`config.mk`:
```
export PLATFORM = asap7
export DESIGN_NAME = frame_update_sched_flat
export DESIGN_NICKNAME = d
export VERILOG_FILES = /design/src/rtl/frame_update_sched_if.sv /design/src/rtl/frame_update_sched.sv /design/src/flat_wrapper.sv
export SDC_FILE = /design/constraint.sdc
export NUM_CORES = 1
export LEC_CHECK = 0
export BUFFER_PORTS_ARGS = -buffer_cell BUFx2_ASAP7_75t_R
export CAP_MARGIN = 10
export CORE_MARGIN = 1
export CORE_UTILIZATION = 49
export CORNER = WC
export CTS_BUF_LIST = BUFx4_ASAP7_75t_R BUFx8_ASAP7_75t_R
export DETAILED_ROUTE_END_ITERATION = 10
export HOLD_SLACK_MARGIN = 3.0
export PLACE_DENSITY = 0.82
export SETUP_SLACK_MARGIN = 2.0
export SLEW_MARGIN = 20
export SYNTH_ARGS = -nofsm -noshare
export SYNTH_HDL_FRONTEND = slang
export SYNTH_SLANG_ARGS = --single-unit
export TNS_END_PERCENT = 5
```
`constraint.sdc`:
```
# times in ps, capacitances in fF
create_clock -name iCLK -period 340 [get_ports iCLK]
set_clock_uncertainty 15 [all_clocks]
set_input_delay 51 -clock iCLK [delete_from_list [all_inputs] [get_ports iCLK]]
set_output_delay 51 -clock iCLK [all_outputs]
set_load 1 [all_outputs]
```
`src/rtl/frame_update_sched_if.sv`:
```
// frame_update_sched_if: raster counters, update handshake and display outputs of the frame scheduler
interface frame_update_sched_if;
    logic [11:0] HCNT;
    logic [10:0] VCNT;
    logic        upd_req;
    logic        upd_done;
    logic        HSYNC;
    logic        VSYNC;
    logic        DE;
    logic [10:0] PIX_X;
    logic [10:0] PIX_Y;
    logic        upd_grant;
    logic        upd_abort;
    logic        buf_sel;
    logic        frame_tick;

    modport master (
        output HCNT, VCNT, upd_req, upd_done,
        input  HSYNC, VSYNC, DE, PIX_X, PIX_Y, upd_grant, upd_abort, buf_sel, frame_tick
    );

    modport slave (
        input  HCNT, VCNT, upd_req, upd_done,
        output HSYNC, VSYNC, DE, PIX_X, PIX_Y, upd_grant, upd_abort, buf_sel, frame_tick
    );
endinterface

```
`src/rtl/frame_update_sched.sv`:
```
// frame_update_sched: registered 1080p timing outputs plus a vblank-only frame buffer write scheduler
module frame_update_sched #(
    parameter logic [11:0] ACTIVE_H  = 12'd1920,
    parameter logic [11:0] FP_H      = 12'd88,
    parameter logic [11:0] SYNC_H    = 12'd44,
    parameter logic [11:0] TOTAL_H   = 12'd2200,
    parameter logic [11:0] ACTIVE_V  = 12'd1080,
    parameter logic [11:0] FP_V      = 12'd4,
    parameter logic [11:0] SYNC_V    = 12'd5,
    parameter logic [11:0] TOTAL_V   = 12'd1125,
    parameter logic [11:0] MIN_LINES = 12'd8,
    parameter logic        SYNC_POL  = 1'b1
) (
    input logic iCLK,
    input logic reset,
    frame_update_sched_if.slave bus
);
    typedef enum logic [1:0] {IDLE, WAIT_VB, GRANT, SWAP_PEND} state_t;

    state_t      state;
    logic [11:0] hc;
    logic [11:0] vc;
    logic [11:0] lines_left;
    logic        in_range;
    logic        hs_act;
    logic        vs_act;
    logic        de_act;
    logic        vblank;
    logic        room;
    logic        vb_start;
    logic        frame_end;

    assign hc         = bus.HCNT;
    assign vc         = {1'b0, bus.VCNT};
    assign in_range   = (hc < TOTAL_H) && (vc < TOTAL_V);
    assign hs_act     = in_range && (hc >= ACTIVE_H + FP_H) && (hc < ACTIVE_H + FP_H + SYNC_H);
    assign vs_act     = in_range && (vc >= ACTIVE_V + FP_V) && (vc < ACTIVE_V + FP_V + SYNC_V);
    assign de_act     = (hc < ACTIVE_H) && (vc < ACTIVE_V);
    assign vblank     = in_range && (vc >= ACTIVE_V);
    assign lines_left = TOTAL_V - vc;
    assign room       = lines_left >= MIN_LINES;
    assign vb_start   = (vc == ACTIVE_V) && (hc == 12'd0);
    assign frame_end  = (hc == TOTAL_H - 12'd1) && (vc == TOTAL_V - 12'd1);

    // Raster outputs: one-clock registered decode of the incoming counters
    always_ff @(posedge iCLK or negedge reset) begin
        if (!reset) begin
            bus.HSYNC      <= ~SYNC_POL;
            bus.VSYNC      <= ~SYNC_POL;
            bus.DE         <= 1'b0;
            bus.PIX_X      <= '0;
            bus.PIX_Y      <= '0;
            bus.frame_tick <= 1'b0;
        end else begin
            bus.HSYNC      <= hs_act ? SYNC_POL : ~SYNC_POL;
            bus.VSYNC      <= vs_act ? SYNC_POL : ~SYNC_POL;
            bus.DE         <= de_act;
            bus.PIX_X      <= de_act ? bus.HCNT[10:0] : '0;
            bus.PIX_Y      <= de_act ? bus.VCNT : '0;
            bus.frame_tick <= (hc == 12'd0) && (vc == 12'd0);
        end
    end

    // Update scheduler: grants only in vblank, swaps buffers at frame end after a completed write
    always_ff @(posedge iCLK or negedge reset) begin
        if (!reset) begin
            state         <= IDLE;
            bus.upd_grant <= 1'b0;
            bus.upd_abort <= 1'b0;
            bus.buf_sel   <= 1'b0;
        end else begin
            bus.upd_abort <= 1'b0;
            if (in_range) begin
                case (state)
                    IDLE: begin
                        if (bus.upd_req && vblank && room) begin
                            state         <= GRANT;
                            bus.upd_grant <= 1'b1;
                        end else if (bus.upd_req) begin
                            state <= WAIT_VB;
                        end
                    end
                    WAIT_VB: begin
                        if (!bus.upd_req) begin
                            state <= IDLE;
                        end else if (vb_start) begin
                            state         <= GRANT;
                            bus.upd_grant <= 1'b1;
                        end
                    end
                    GRANT: begin
                        if (bus.upd_done) begin
                            bus.upd_grant <= 1'b0;
                            state         <= frame_end ? IDLE : SWAP_PEND;
                            bus.buf_sel   <= frame_end ? ~bus.buf_sel : bus.buf_sel;
                        end else if (frame_end) begin
                            bus.upd_grant <= 1'b0;
                            bus.upd_abort <= 1'b1;
                            state         <= IDLE;
                        end
                    end
                    SWAP_PEND: begin
                        if (frame_end) begin
                            bus.buf_sel <= ~bus.buf_sel;
                            state       <= IDLE;
                        end
                    end
                    default: state <= IDLE;
                endcase
            end
        end
    end
endmodule

```
`src/flat_wrapper.sv`:
```
// flat-port wrapper written by rule: the top's interface ports become plain ports
module frame_update_sched_flat 
#(
    parameter logic [11:0] ACTIVE_H  = 12'd1920,
    parameter logic [11:0] FP_H      = 12'd88,
    parameter logic [11:0] SYNC_H    = 12'd44,
    parameter logic [11:0] TOTAL_H   = 12'd2200,
    parameter logic [11:0] ACTIVE_V  = 12'd1080,
    parameter logic [11:0] FP_V      = 12'd4,
    parameter logic [11:0] SYNC_V    = 12'd5,
    parameter logic [11:0] TOTAL_V   = 12'd1125,
    parameter logic [11:0] MIN_LINES = 12'd8,
    parameter logic        SYNC_POL  = 1'b1
)
  (iCLK, reset, bus_HCNT, bus_VCNT, bus_upd_req, bus_upd_done, bus_HSYNC, bus_VSYNC, bus_DE, bus_PIX_X, bus_PIX_Y, bus_upd_grant, bus_upd_abort, bus_buf_sel, bus_frame_tick);
  frame_update_sched_if bus_i ();
  input logic iCLK;
  input logic reset;
  input wire logic [$bits(bus_i.HCNT)-1:0] bus_HCNT;
  input wire logic [$bits(bus_i.VCNT)-1:0] bus_VCNT;
  input wire logic [$bits(bus_i.upd_req)-1:0] bus_upd_req;
  input wire logic [$bits(bus_i.upd_done)-1:0] bus_upd_done;
  output wire logic [$bits(bus_i.HSYNC)-1:0] bus_HSYNC;
  output wire logic [$bits(bus_i.VSYNC)-1:0] bus_VSYNC;
  output wire logic [$bits(bus_i.DE)-1:0] bus_DE;
  output wire logic [$bits(bus_i.PIX_X)-1:0] bus_PIX_X;
  output wire logic [$bits(bus_i.PIX_Y)-1:0] bus_PIX_Y;
  output wire logic [$bits(bus_i.upd_grant)-1:0] bus_upd_grant;
  output wire logic [$bits(bus_i.upd_abort)-1:0] bus_upd_abort;
  output wire logic [$bits(bus_i.buf_sel)-1:0] bus_buf_sel;
  output wire logic [$bits(bus_i.frame_tick)-1:0] bus_frame_tick;
  assign bus_i.HCNT = bus_HCNT;
  assign bus_i.VCNT = bus_VCNT;
  assign bus_i.upd_req = bus_upd_req;
  assign bus_i.upd_done = bus_upd_done;
  assign bus_HSYNC = bus_i.HSYNC;
  assign bus_VSYNC = bus_i.VSYNC;
  assign bus_DE = bus_i.DE;
  assign bus_PIX_X = bus_i.PIX_X;
  assign bus_PIX_Y = bus_i.PIX_Y;
  assign bus_upd_grant = bus_i.upd_grant;
  assign bus_upd_abort = bus_i.upd_abort;
  assign bus_buf_sel = bus_i.buf_sel;
  assign bus_frame_tick = bus_i.frame_tick;
  frame_update_sched #(.ACTIVE_H(ACTIVE_H), .FP_H(FP_H), .SYNC_H(SYNC_H), .TOTAL_H(TOTAL_H), .ACTIVE_V(ACTIVE_V), .FP_V(FP_V), .SYNC_V(SYNC_V), .TOTAL_V(TOTAL_V), .MIN_LINES(MIN_LINES), .SYNC_POL(SYNC_POL)) u_core (.iCLK(iCLK), .reset(reset), .bus(bus_i));
endmodule
```
* Word-level counts from Yosys, hierarchy flattened
Cells that the tools add are included.
** Operators by class
- Bitwise logic cells :: 1
- Add/subtract/negate cells :: 1
- Magnitude comparators :: 10
- Equal/unequal tests :: 13
- Multiplexer cells :: 25
- Reductions and logical operators :: 20
** Operator list (number)
- < comparator 11 bit (second input constant) :: 3
- logical NOT 12 bit :: 2
- < comparator 12 bit (second input constant) :: 2
- equality test 11 bit (second input constant) :: 2
- >= comparator 11 bit (second input constant) :: 2
- 2-to-1 mux 11 bit :: 2
- 2-to-1 mux 2 bit :: 7
- 2-to-1 mux 1 bit :: 13
- equality test 12 bit (second input constant) :: 1
- >= comparator 12 x 11 -> 1 bit (second input constant) :: 1
- >= comparator 12 x 4 -> 1 bit (second input constant) :: 1
- logical AND 1 bit :: 12
- < comparator 12 x 11 -> 1 bit (second input constant) :: 1
- subtractor 11 x 11 -> 12 bit (first input constant) :: 1
- inequality test 3 x 2 -> 1 bit (second input constant) :: 3
- one-hot mux 2 bit (4 select lines) :: 1
- AND reduction 3 bit :: 2
- AND reduction 6 bit :: 1
- equality test 2 bit (second input constant) :: 2
- inequality test 2 x 1 -> 1 bit (second input constant) :: 2
- inequality test 2 bit (second input constant) :: 2
- one-hot mux 1 bit (3 select lines) :: 1
- nonzero test 3 bit :: 1
- equality test 2 x 1 -> 1 bit (second input constant) :: 1
- 4 further kinds :: 4
** Word-level totals
- Bits in registers :: 31
- Logic and storage cells :: 80

* Logic depth before layout (Yosys ltp)
Gate-level depths: netlist (run 1).
- Depth after elaboration :: 7
- Gate-level depth with buffers :: 7
- Mapped depth without buffers :: 6

* Least setup slack after synthesis (run 1)
OpenSTA, ideal clock, no wires.
- Kind :: flip-flop to flip-flop
- Start :: register u_core.state[1]
- End :: register u_core.state[1]
- Buffers on the path :: 0
- Setup slack :: -54.4 ps
- Period minus slack after synthesis :: 394.4 ps
- Data arrival time :: 345.4 ps
- Required time :: 291.0 ps
- Setup time :: 34.0 ps
- Stages on the path, launching flop included :: 7
- Cell sequence :: DFFASRHQNx1 > NAND2x1 > OR2x2 > AND5x1 > OA21x2 > OA211x2 > AO21x2
** On the way
- Longest elaborated chain between the ends :: 3
- Elaborated cells between the ends (all ways) :: 10
- Those cells by class :: 5 x eq/ne; 3 x mux; 2 x reduce/logical
** Ends and longest elaborated chain
- start: declaration :: line frame_update_sched.sv:20 : state_t state;
- start signal: assignment :: line frame_update_sched.sv:94 : state <= frame_end ? IDLE : SWAP_PEND;
- equality test 2 x 1 -> 1 bit (tied with other cells) :: line frame_update_sched.sv:74 : case (state)
- inequality test 3 x 2 -> 1 bit (no line) or 2-to-1 mux 2 bit (tied branches)
- AND reduction 3 bit (no line) or one-hot mux 2 bit (4 select lines) (tied branches)
Parallel ways exist; a longest one is shown, timed or not.
A chain may end at the register's enable or synchronous reset.

* Worst setup path after layout (run 1)
Same ends and word-level chain as after synthesis.

==> results by group, run 1 <==
STA
  • Max Clk Rate: about 2.8 GHz
  • Fin worst setup slack: -20.2 ps
  • Fin crit share: 1.06
  • Least-Margin Pin Slew: 205 ps
  • Min Tclk post-route: 360 ps
  • Slew Limit Fails: 0
  • Final setup violating endpoints: 1
  • Endpoints failing hold: 0
  • RSZ-0062 raised after global routing: yes
  • Headroom to the max-slew limit: 0.359

Power and ir drop
  • Pleak: 354 nW
  • Peak supply drop: 0.00150 V
  • Pwr Density: between 5000 and 6000 nW/um2

Layout
  • P&R area growth vs syn: 42.6%
  • Layout Nets: 325
  • Final core utilization: 0.731
  • Share of layout cells above drive strength 1: 0.502
  • Non-filler instance count after layout: 349
  • Fill cells: 266
  • # diodes: 0

Synthesis
  • Syn avg cell area: 0.139 um2
  • Synth warn: 1
  • Synth Instances: 172
  • Register bit total from synthesis: 31
  • Compound-cell area share of the yosys netlist: 0.112
  • Top_reg_cell synth: DFFASRHQNx1
  • Main combinational cell family by area after synthesis: simple AND/OR/NAND/NOR gates
  • Post-synth cell types: 30
  • Post-synthesis adder-cell area fraction: 0
  • Async S/R FF share, synth: 1.00
  • Synth Cell Area: 23.9 um2
  • Post-synthesis sequential area ratio: 0.492
  • Xor/xnor share of the synthesized area: 0.00671
  • Simple-Gate Fraction of Synth Area: 0.282

Floorplanning
  • Die Footprint: 80.7 um2
  • Ports: 56
  • FP Rows: 25
  • CORE AREA: ~47 um2
  • Chip Height: about 9 um
  • Initial core utilization: 0.512
  • Die X: between 8 and 9 um

Drt
  • Vias: 1,964
  • Antenna Nets Post-Route: 0
  • Via density: 5.63
  • First-pass DRT Iterations: 2
  • Wire length on M3: 241 um
  • DRT iter0 DRCs: 28
  • DR WL/cell: 1.41 um
  • M4 wire len: roughly 59 um
  • DRC viols: 0
  • M2 Routed Length: 158 um
  • Final WL: 492 um

Clock network
  • Root buffer cell: BUFx4
  • CTS Sinks: 31
  • Post-CTS setup buffers: 0
  • Later-pin clock latency in the skew report: around 77 ps
  • Clock slew seen by the registers of the worst setup and hold paths: 31 ps
  • TritonCTS buffer count: 5
  • H-tree levels: 2
  • CTS tree: built
  • CTS max path bufs: 2

Placed design
  • Routability cong.: 0.498
  • Cells after DPL: 328
  • Port Buffer Count: 55
  • Hpwl dp: slightly below 400 um

Setup path
  • CP endpoint kind: register
  • Worst-path maximum fanout: 2
  • CP Data Arrival Time: about 400 ps
  • Crit path kind: register to register
  • Req. time, crit path: 378 ps
  • Crit path launch type: register

GRT
  • GRT Total Usage: 0.0813
  • First-pass GRT wire length: 817 um
  • Number of global-route vias before repair: about 2,000
  • Gr ovfl total: 0
  • Largest net degree at the start of global routing: 32

Status
  • Status: complete, but fails checks
  • Failing checks: negative setup slack

Flow run
  • Max-cap violation count: 0

Hold path
  • Min-Delay Path Class: primary input to register
[critical path, stage by stage, from the launching register on]
cell and delay [ps]:
DFFASRHQNx1 107, NAND2x1 30, OR2x2 36, AND5x2 47, OA21x2 36, OA211x2 40
AO21x2 24
[cell usage in the layout, fill, tap and decap left out]
master	n
NAND2x1	6
AND4x2	1
AND2x2	26
BUFx2	89
INVx1	41
DFFASRHQNx1	31
BUFx8	1
NOR2x1	5
AO32x1	1
NAND3x1	1
AO31x2	1
XNOR2x2	1
AO211x2	1
OA211x2	3
BUFx3	5
AO21x2	1
OR3x1	7
AND4x1	7
OR4x1	2
OR5x1	4
OA21x2	6
TIEHIx1	31
AO21x1	2
BUFx4	5
AOI21x1	4
OA31x2	1
BUFx6f	1
AND5x2	1
OR5x2	1
OR2x2	3
INVx3	1
INVx2	2
AND3x1	3
AOI211x1	1
NOR3x1	3
[cells in the mapped netlist, types with 2 or more instances]
cell type / number / area share
AND2x2: 26 / 0.095
AND3x1: 3 / 0.011
AND4x1: 8 / 0.034
AO21x1: 2 / 0.0073
AOI21x1: 4 / 0.020
BUFx2: 2 / 0.0061
BUFx4f: 2 / 0.0098
BUFx6f: 2 / 0.012
DFFASRHQNx1: 31 / 0.49
INVx1: 42 / 0.077
NAND2x1: 6 / 0.022
NOR2x1: 5 / 0.018
NOR3x1: 3 / 0.020
OA211x2: 3 / 0.015
OA21x2: 6 / 0.026
OR2x2: 3 / 0.011
OR3x1: 7 / 0.026
OR4x1: 2 / 0.0085
OR5x1: 4 / 0.020
[final timing paths]
check / start / endpoint / slack [ps] / cells past startpoint
worst max register to register: u_core.state[1]$_DFFE_PN0P_ / u_core.state[1]$_DFFE_PN0P_ / -20 / 6
worst min register to register: u_core.bus.upd_grant$_DFFE_PN0P_ / u_core.bus.upd_grant$_DFFE_PN0P_ / 94 / 2
min in group asynchronous: reset / u_core.bus.buf_sel$_DFFE_PN0P_ / 16 / 2
worst min-delay path: bus_HCNT[11] / u_core.bus.HSYNC$_DFF_PN0_ / 5 / 3
max in group asynchronous: reset / u_core.bus.PIX_X[10]$_DFF_PN0_ / 250 / 2
worst max-delay path: u_core.state[1]$_DFFE_PN0P_ / u_core.state[1]$_DFFE_PN0P_ / -20 / 6
[flip-flops by register name, indices dropped and copies added (netlist names)]
register               count
u_core.bus.upd_grant       1
u_core.bus.PIX_X          11
u_core.bus.PIX_Y          11
u_core.bus.DE              1
u_core.bus.buf_sel         1
u_core.bus.HSYNC           1
u_core.bus.frame_tick      1
u_core.bus.VSYNC           1
u_core.bus.upd_abort       1
u_core.state               2
[metal layers]
layer  global-route usage  up-vias  part of all wire
M1                      -      769                 -
M2                  0.151     1044              0.32
M3                  0.168      115              0.49
M4                 0.0414       36              0.12
M5                 0.0368        0             0.065
M6                      0        0                 0
M7                      0        -                 0
[kinds of logic after synthesis]
logic type | count (synthesis)
xor gates and xnor gates | 1
and+or+nand+nor | 70
DFF | 31
other | 1
buffers and inverters | 48
AOI/OAI and AO/OA | 21
[per-stage QoR]
stage	TNS (ps)	total power [mW]	instance area, um2	setup slack (ps)	hold slack, ps
after CTS	-19.8	0.196	34.0	-19.8	4.66
final	-20.2	0.196	34.1	-20.2	5.22
after global placement	-1233	0.134	32.3	-61.1	77.3
after global routing	-42.2	0.204	34.1	-32.8	4.82
after detailed placement	-1284	0.135	32.3	-66.8	77.6
after floorplan	-87.9	0.112	25.4	-34.5	7.75
[layout make-up]
type | count | area, um2 | share of cell area
clock buffers | 6 | 0.685 | 0.0201
clock inverters | 2 | 0.131 | 0.00385
inverters | 42 | 1.85 | 0.0543
multi-input cells | 92 | 9.78 | 0.287
flip-flops and latches | 31 | 11.8 | 0.345
well taps | 50 | 1.46 | 0.0428
tie cells | 31 | 1.36 | 0.0398
repair buffers | 95 | 7.07 | 0.207
[repair_timing]
| item | 4_1_cts | 5_1_grt |
|---|---|---|
| resized for setup | 1 | 2 |
| hold buffers | 12 | 1 |
| setup endpoints to repair | 3 | 3 |
| hold endpoints to repair | 42 | 1 |
| cloned | 0 | 0 |
[power breakdown]
part	switching, mW	internal [mW]	total (mW)
combinational	0.0333	0.0357	0.0692
clock	0.0296	0.0300	0.0596
sequential	0.00319	0.0644	0.0677
total	0.0660	0.130	0.196
Power figures use the tool's default switching activity.
==> run 2, diff against run 1 <==
==> constraint.sdc (replaced) <==
# times in ps, capacitances in fF
create_clock -name iCLK -period 340 [get_ports iCLK]
set_clock_uncertainty 15 [all_clocks]
set_input_delay 102 -clock iCLK [delete_from_list [all_inputs] [get_ports iCLK]]
set_output_delay 102 -clock iCLK [all_outputs]
set_load 1 [all_outputs]
==> run 2 against run 1 <==
Against the previous run: the flow still finishes with violations (negative setup slack); critical path depth grew 1; global-route usage shrank 0.54 points; total power shrank 4.3%; largest cell class unchanged; count of clock-buffer cells in the layout shrank 1; sequential power is essentially flat; critical path type is now primary input to register; flip-flop and latch count is the same; final cell count grew 0.29%; core utilization grew 1.4 points.
==> results by group, run 2 (synthesis results as in run 1) <==
Status
  • Status: complete, but fails checks
  • Failing checks: negative setup slack

Setup path
  • Cell depth of the worst setup path: 7
  • Worst-path maximum fanout: 5
  • Reg2Reg Depth: 6
  • CP Cell Sequence: BUFx4f -> OR2x2 -> OR5x1 -> AND4x2 -> AO31x2 -> OA211x2 -> AO21x2
  • Critical path buffers and inverters: 1
  • Delay-heaviest family, CP: simple AND/OR/NAND/NOR gates
  • Slowest CP cell: OR5x1
  • Slowest stage delay, CP: 76 ps
  • Worst flop-to-flop path endpoint: u_core.state[1]$_DFFE_PN0P_
  • Crit path launch type: primary input
  • Req. time, crit path: 396 ps
  • Crit path kind: primary input to register
  • Critical R2R Launch: u_core.state[1]$_DFFE_PN0P_
  • CP Data Arrival Time: 417 ps
  • CP endpoint kind: register
  • Start point of the critical path: bus_VCNT[3]
  • Reg2reg setup slack: -19 ps
  • Critical Path Sink: u_core.state[1]$_DFFE_PN0P_

STA
  • Headroom to the max-slew limit: 0.371
  • Fin worst setup slack: -21.4 ps
  • Final setup violating endpoints: 27
  • Slew Limit Fails: 0
  • RSZ-0062 raised after global routing: yes
  • Fin crit share: 1.06
  • Max Clk Rate: about 2.8 GHz
  • Least-Margin Pin Slew: around 200 ps
  • Min Tclk post-route: 361 ps
  • Endpoints failing hold: 0

Layout
  • # diodes: 0
  • Register area: 11.8 um2
  • Share of layout cells above drive strength 1: 0.507
  • Commonest non-fill, non-tap cell in the layout: BUFx2
  • Biggest regs: u_core.bus.PIX_X: 11 flops, u_core.bus.PIX_Y: 11 flops, u_core.state: 2 flops
  • Fill cells: ~230
  • P&R area growth vs syn: 45.3%
  • Non-filler instance count after layout: 350
  • Area occupied by multi-input gates: between 9 and 10 um2
  • Final instance area: 34.7 um2
  • Layout Nets: 326
  • Final core utilization: 0.744
  • Commonest non-fill, non-tap cells in the layout: BUFx2, INVx1, DFFASRHQNx1, TIEHIx1, AND2x2

Clock network
  • Root buffer cell: BUFx4
  • CTS max path bufs: 2
  • H-tree levels: 2
  • Later-pin clock latency in the skew report: 77 ps
  • CTS tree: built
  • Clock slew seen by the registers of the worst setup and hold paths: 29 ps
  • Hold Buf Count CTS: 0
  • TritonCTS buffer count: 5
  • CTS Sinks: 31

GRT
  • M4 usage in global routing: 0.0378
  • M2 Use GR: 0.142
  • M3 usage in global routing: 0.157
  • Number of global-route vias before repair: 1,827
  • Gr ovfl total: 0
  • Largest net degree at the start of global routing: 32
  • First-pass GRT wire length: 762 um
  • Grt peak-use layer: M3
  • GRT Total Usage: 0.0759

Placed design
  • Hpwl dp: ~390 um
  • Cells after DPL: 340
  • Routability cong.: 0.495
  • Placed cell area: 33.1 um2
  • Port Buffer Count: 55

Power and ir drop
  • Pleak: 376 nW
  • Switching part of the total: 0.339
  • Pwr Density: 5420 nW/um2
  • Pint: 0.124 mW
  • Clock power share: 0.268
  • Reg power frac: 0.361
  • Comb power frac: 0.371
  • Power, Total: 0.188 mW
  • P_sw: 0.0638 mW
  • Peak supply drop: 0.00185 V

Floorplanning
  • Die Footprint: 80.7 um2
  • FP Rows: 25
  • Die X: 8.98 um
  • CORE AREA: around 47 um2
  • Chip Height: 8.98 um
  • Initial core utilization: 0.512
  • Ports: 56

Drt
  • DR WL/cell: 1.35 um
  • Via density: 5.49
  • Vias: 1,921
  • Final WL: 471 um
  • Antenna Nets Post-Route: 0
  • First-pass DRT Iterations: 2
  • DRT iter0 DRCs: 22
  • DRC viols: 0

Flow run
  • Max-cap violation count: 0

Hold path
  • Min-Delay Path Class: primary input to register
[run 2: cell type report]
class	count	share of cell area
clock buffer	5	0.0147
clock inverter	3	0.00504
inverter	42	0.0533
multi-input combinational	92	0.282
sequential	31	0.338
tap	50	0.0420
tie	31	0.0390
timing repair buffer	96	0.225
[run 2: repair_timing]
action                                  CTS  global route
gates resized for setup                  13            15
setup buffers                             1             1
hold endpoints to repair                  0             0
pin swaps                                13             7
endpoints found under the setup margin   29            34
[run 2: metrics by stage]
stage                     worst slack (ps)  setup TNS [ps]  hold WS [ps]
after global routing                 -23.6            -197          34.1
final                                -21.4            -131          36.9
after floorplan                      -75.9           -1356          58.8
after detailed placement              -110           -2760          94.6
after global placement                -107           -2743          95.0
after CTS                            -20.9           -64.5          35.7
[run 2: metal layers]
layer  part of all wire  wire length, um
M2                 0.31              147
M4                 0.13               63
M3                 0.49              232
M7                    0                0
M5                0.057               27
M6                    0                0
[run 2: power by group through the flow]
stage          Combinational [mW]  Clock, mW  Sequential (mW)
2_1_floorplan              0.0420          0           0.0699
3_3_place_gp               0.0653          0           0.0690
4_1_cts                    0.0679     0.0513           0.0676
5_1_grt                    0.0736     0.0535           0.0681
6_report                   0.0699     0.0504           0.0679
3_5_place_dp               0.0659          0           0.0688
[run 2: how the worst min path moves through the flow]
stage / from / end / slack (ps) / cells past startpoint
detailed placement: u_core.bus.upd_grant$_DFFE_PN0P_ / u_core.bus.upd_grant$_DFFE_PN0P_ / 95 / 2
global placement: u_core.bus.upd_grant$_DFFE_PN0P_ / u_core.bus.upd_grant$_DFFE_PN0P_ / 95 / 2
floorplan: reset / u_core.bus.DE$_DFF_PN0_ / 59 / 0
finish: bus_VCNT[7] / u_core.bus.PIX_Y[7]$_DFF_PN0_ / 37 / 2
global route: bus_VCNT[7] / u_core.bus.PIX_Y[7]$_DFF_PN0_ / 34 / 2
CTS: bus_VCNT[7] / u_core.bus.PIX_Y[7]$_DFF_PN0_ / 36 / 2
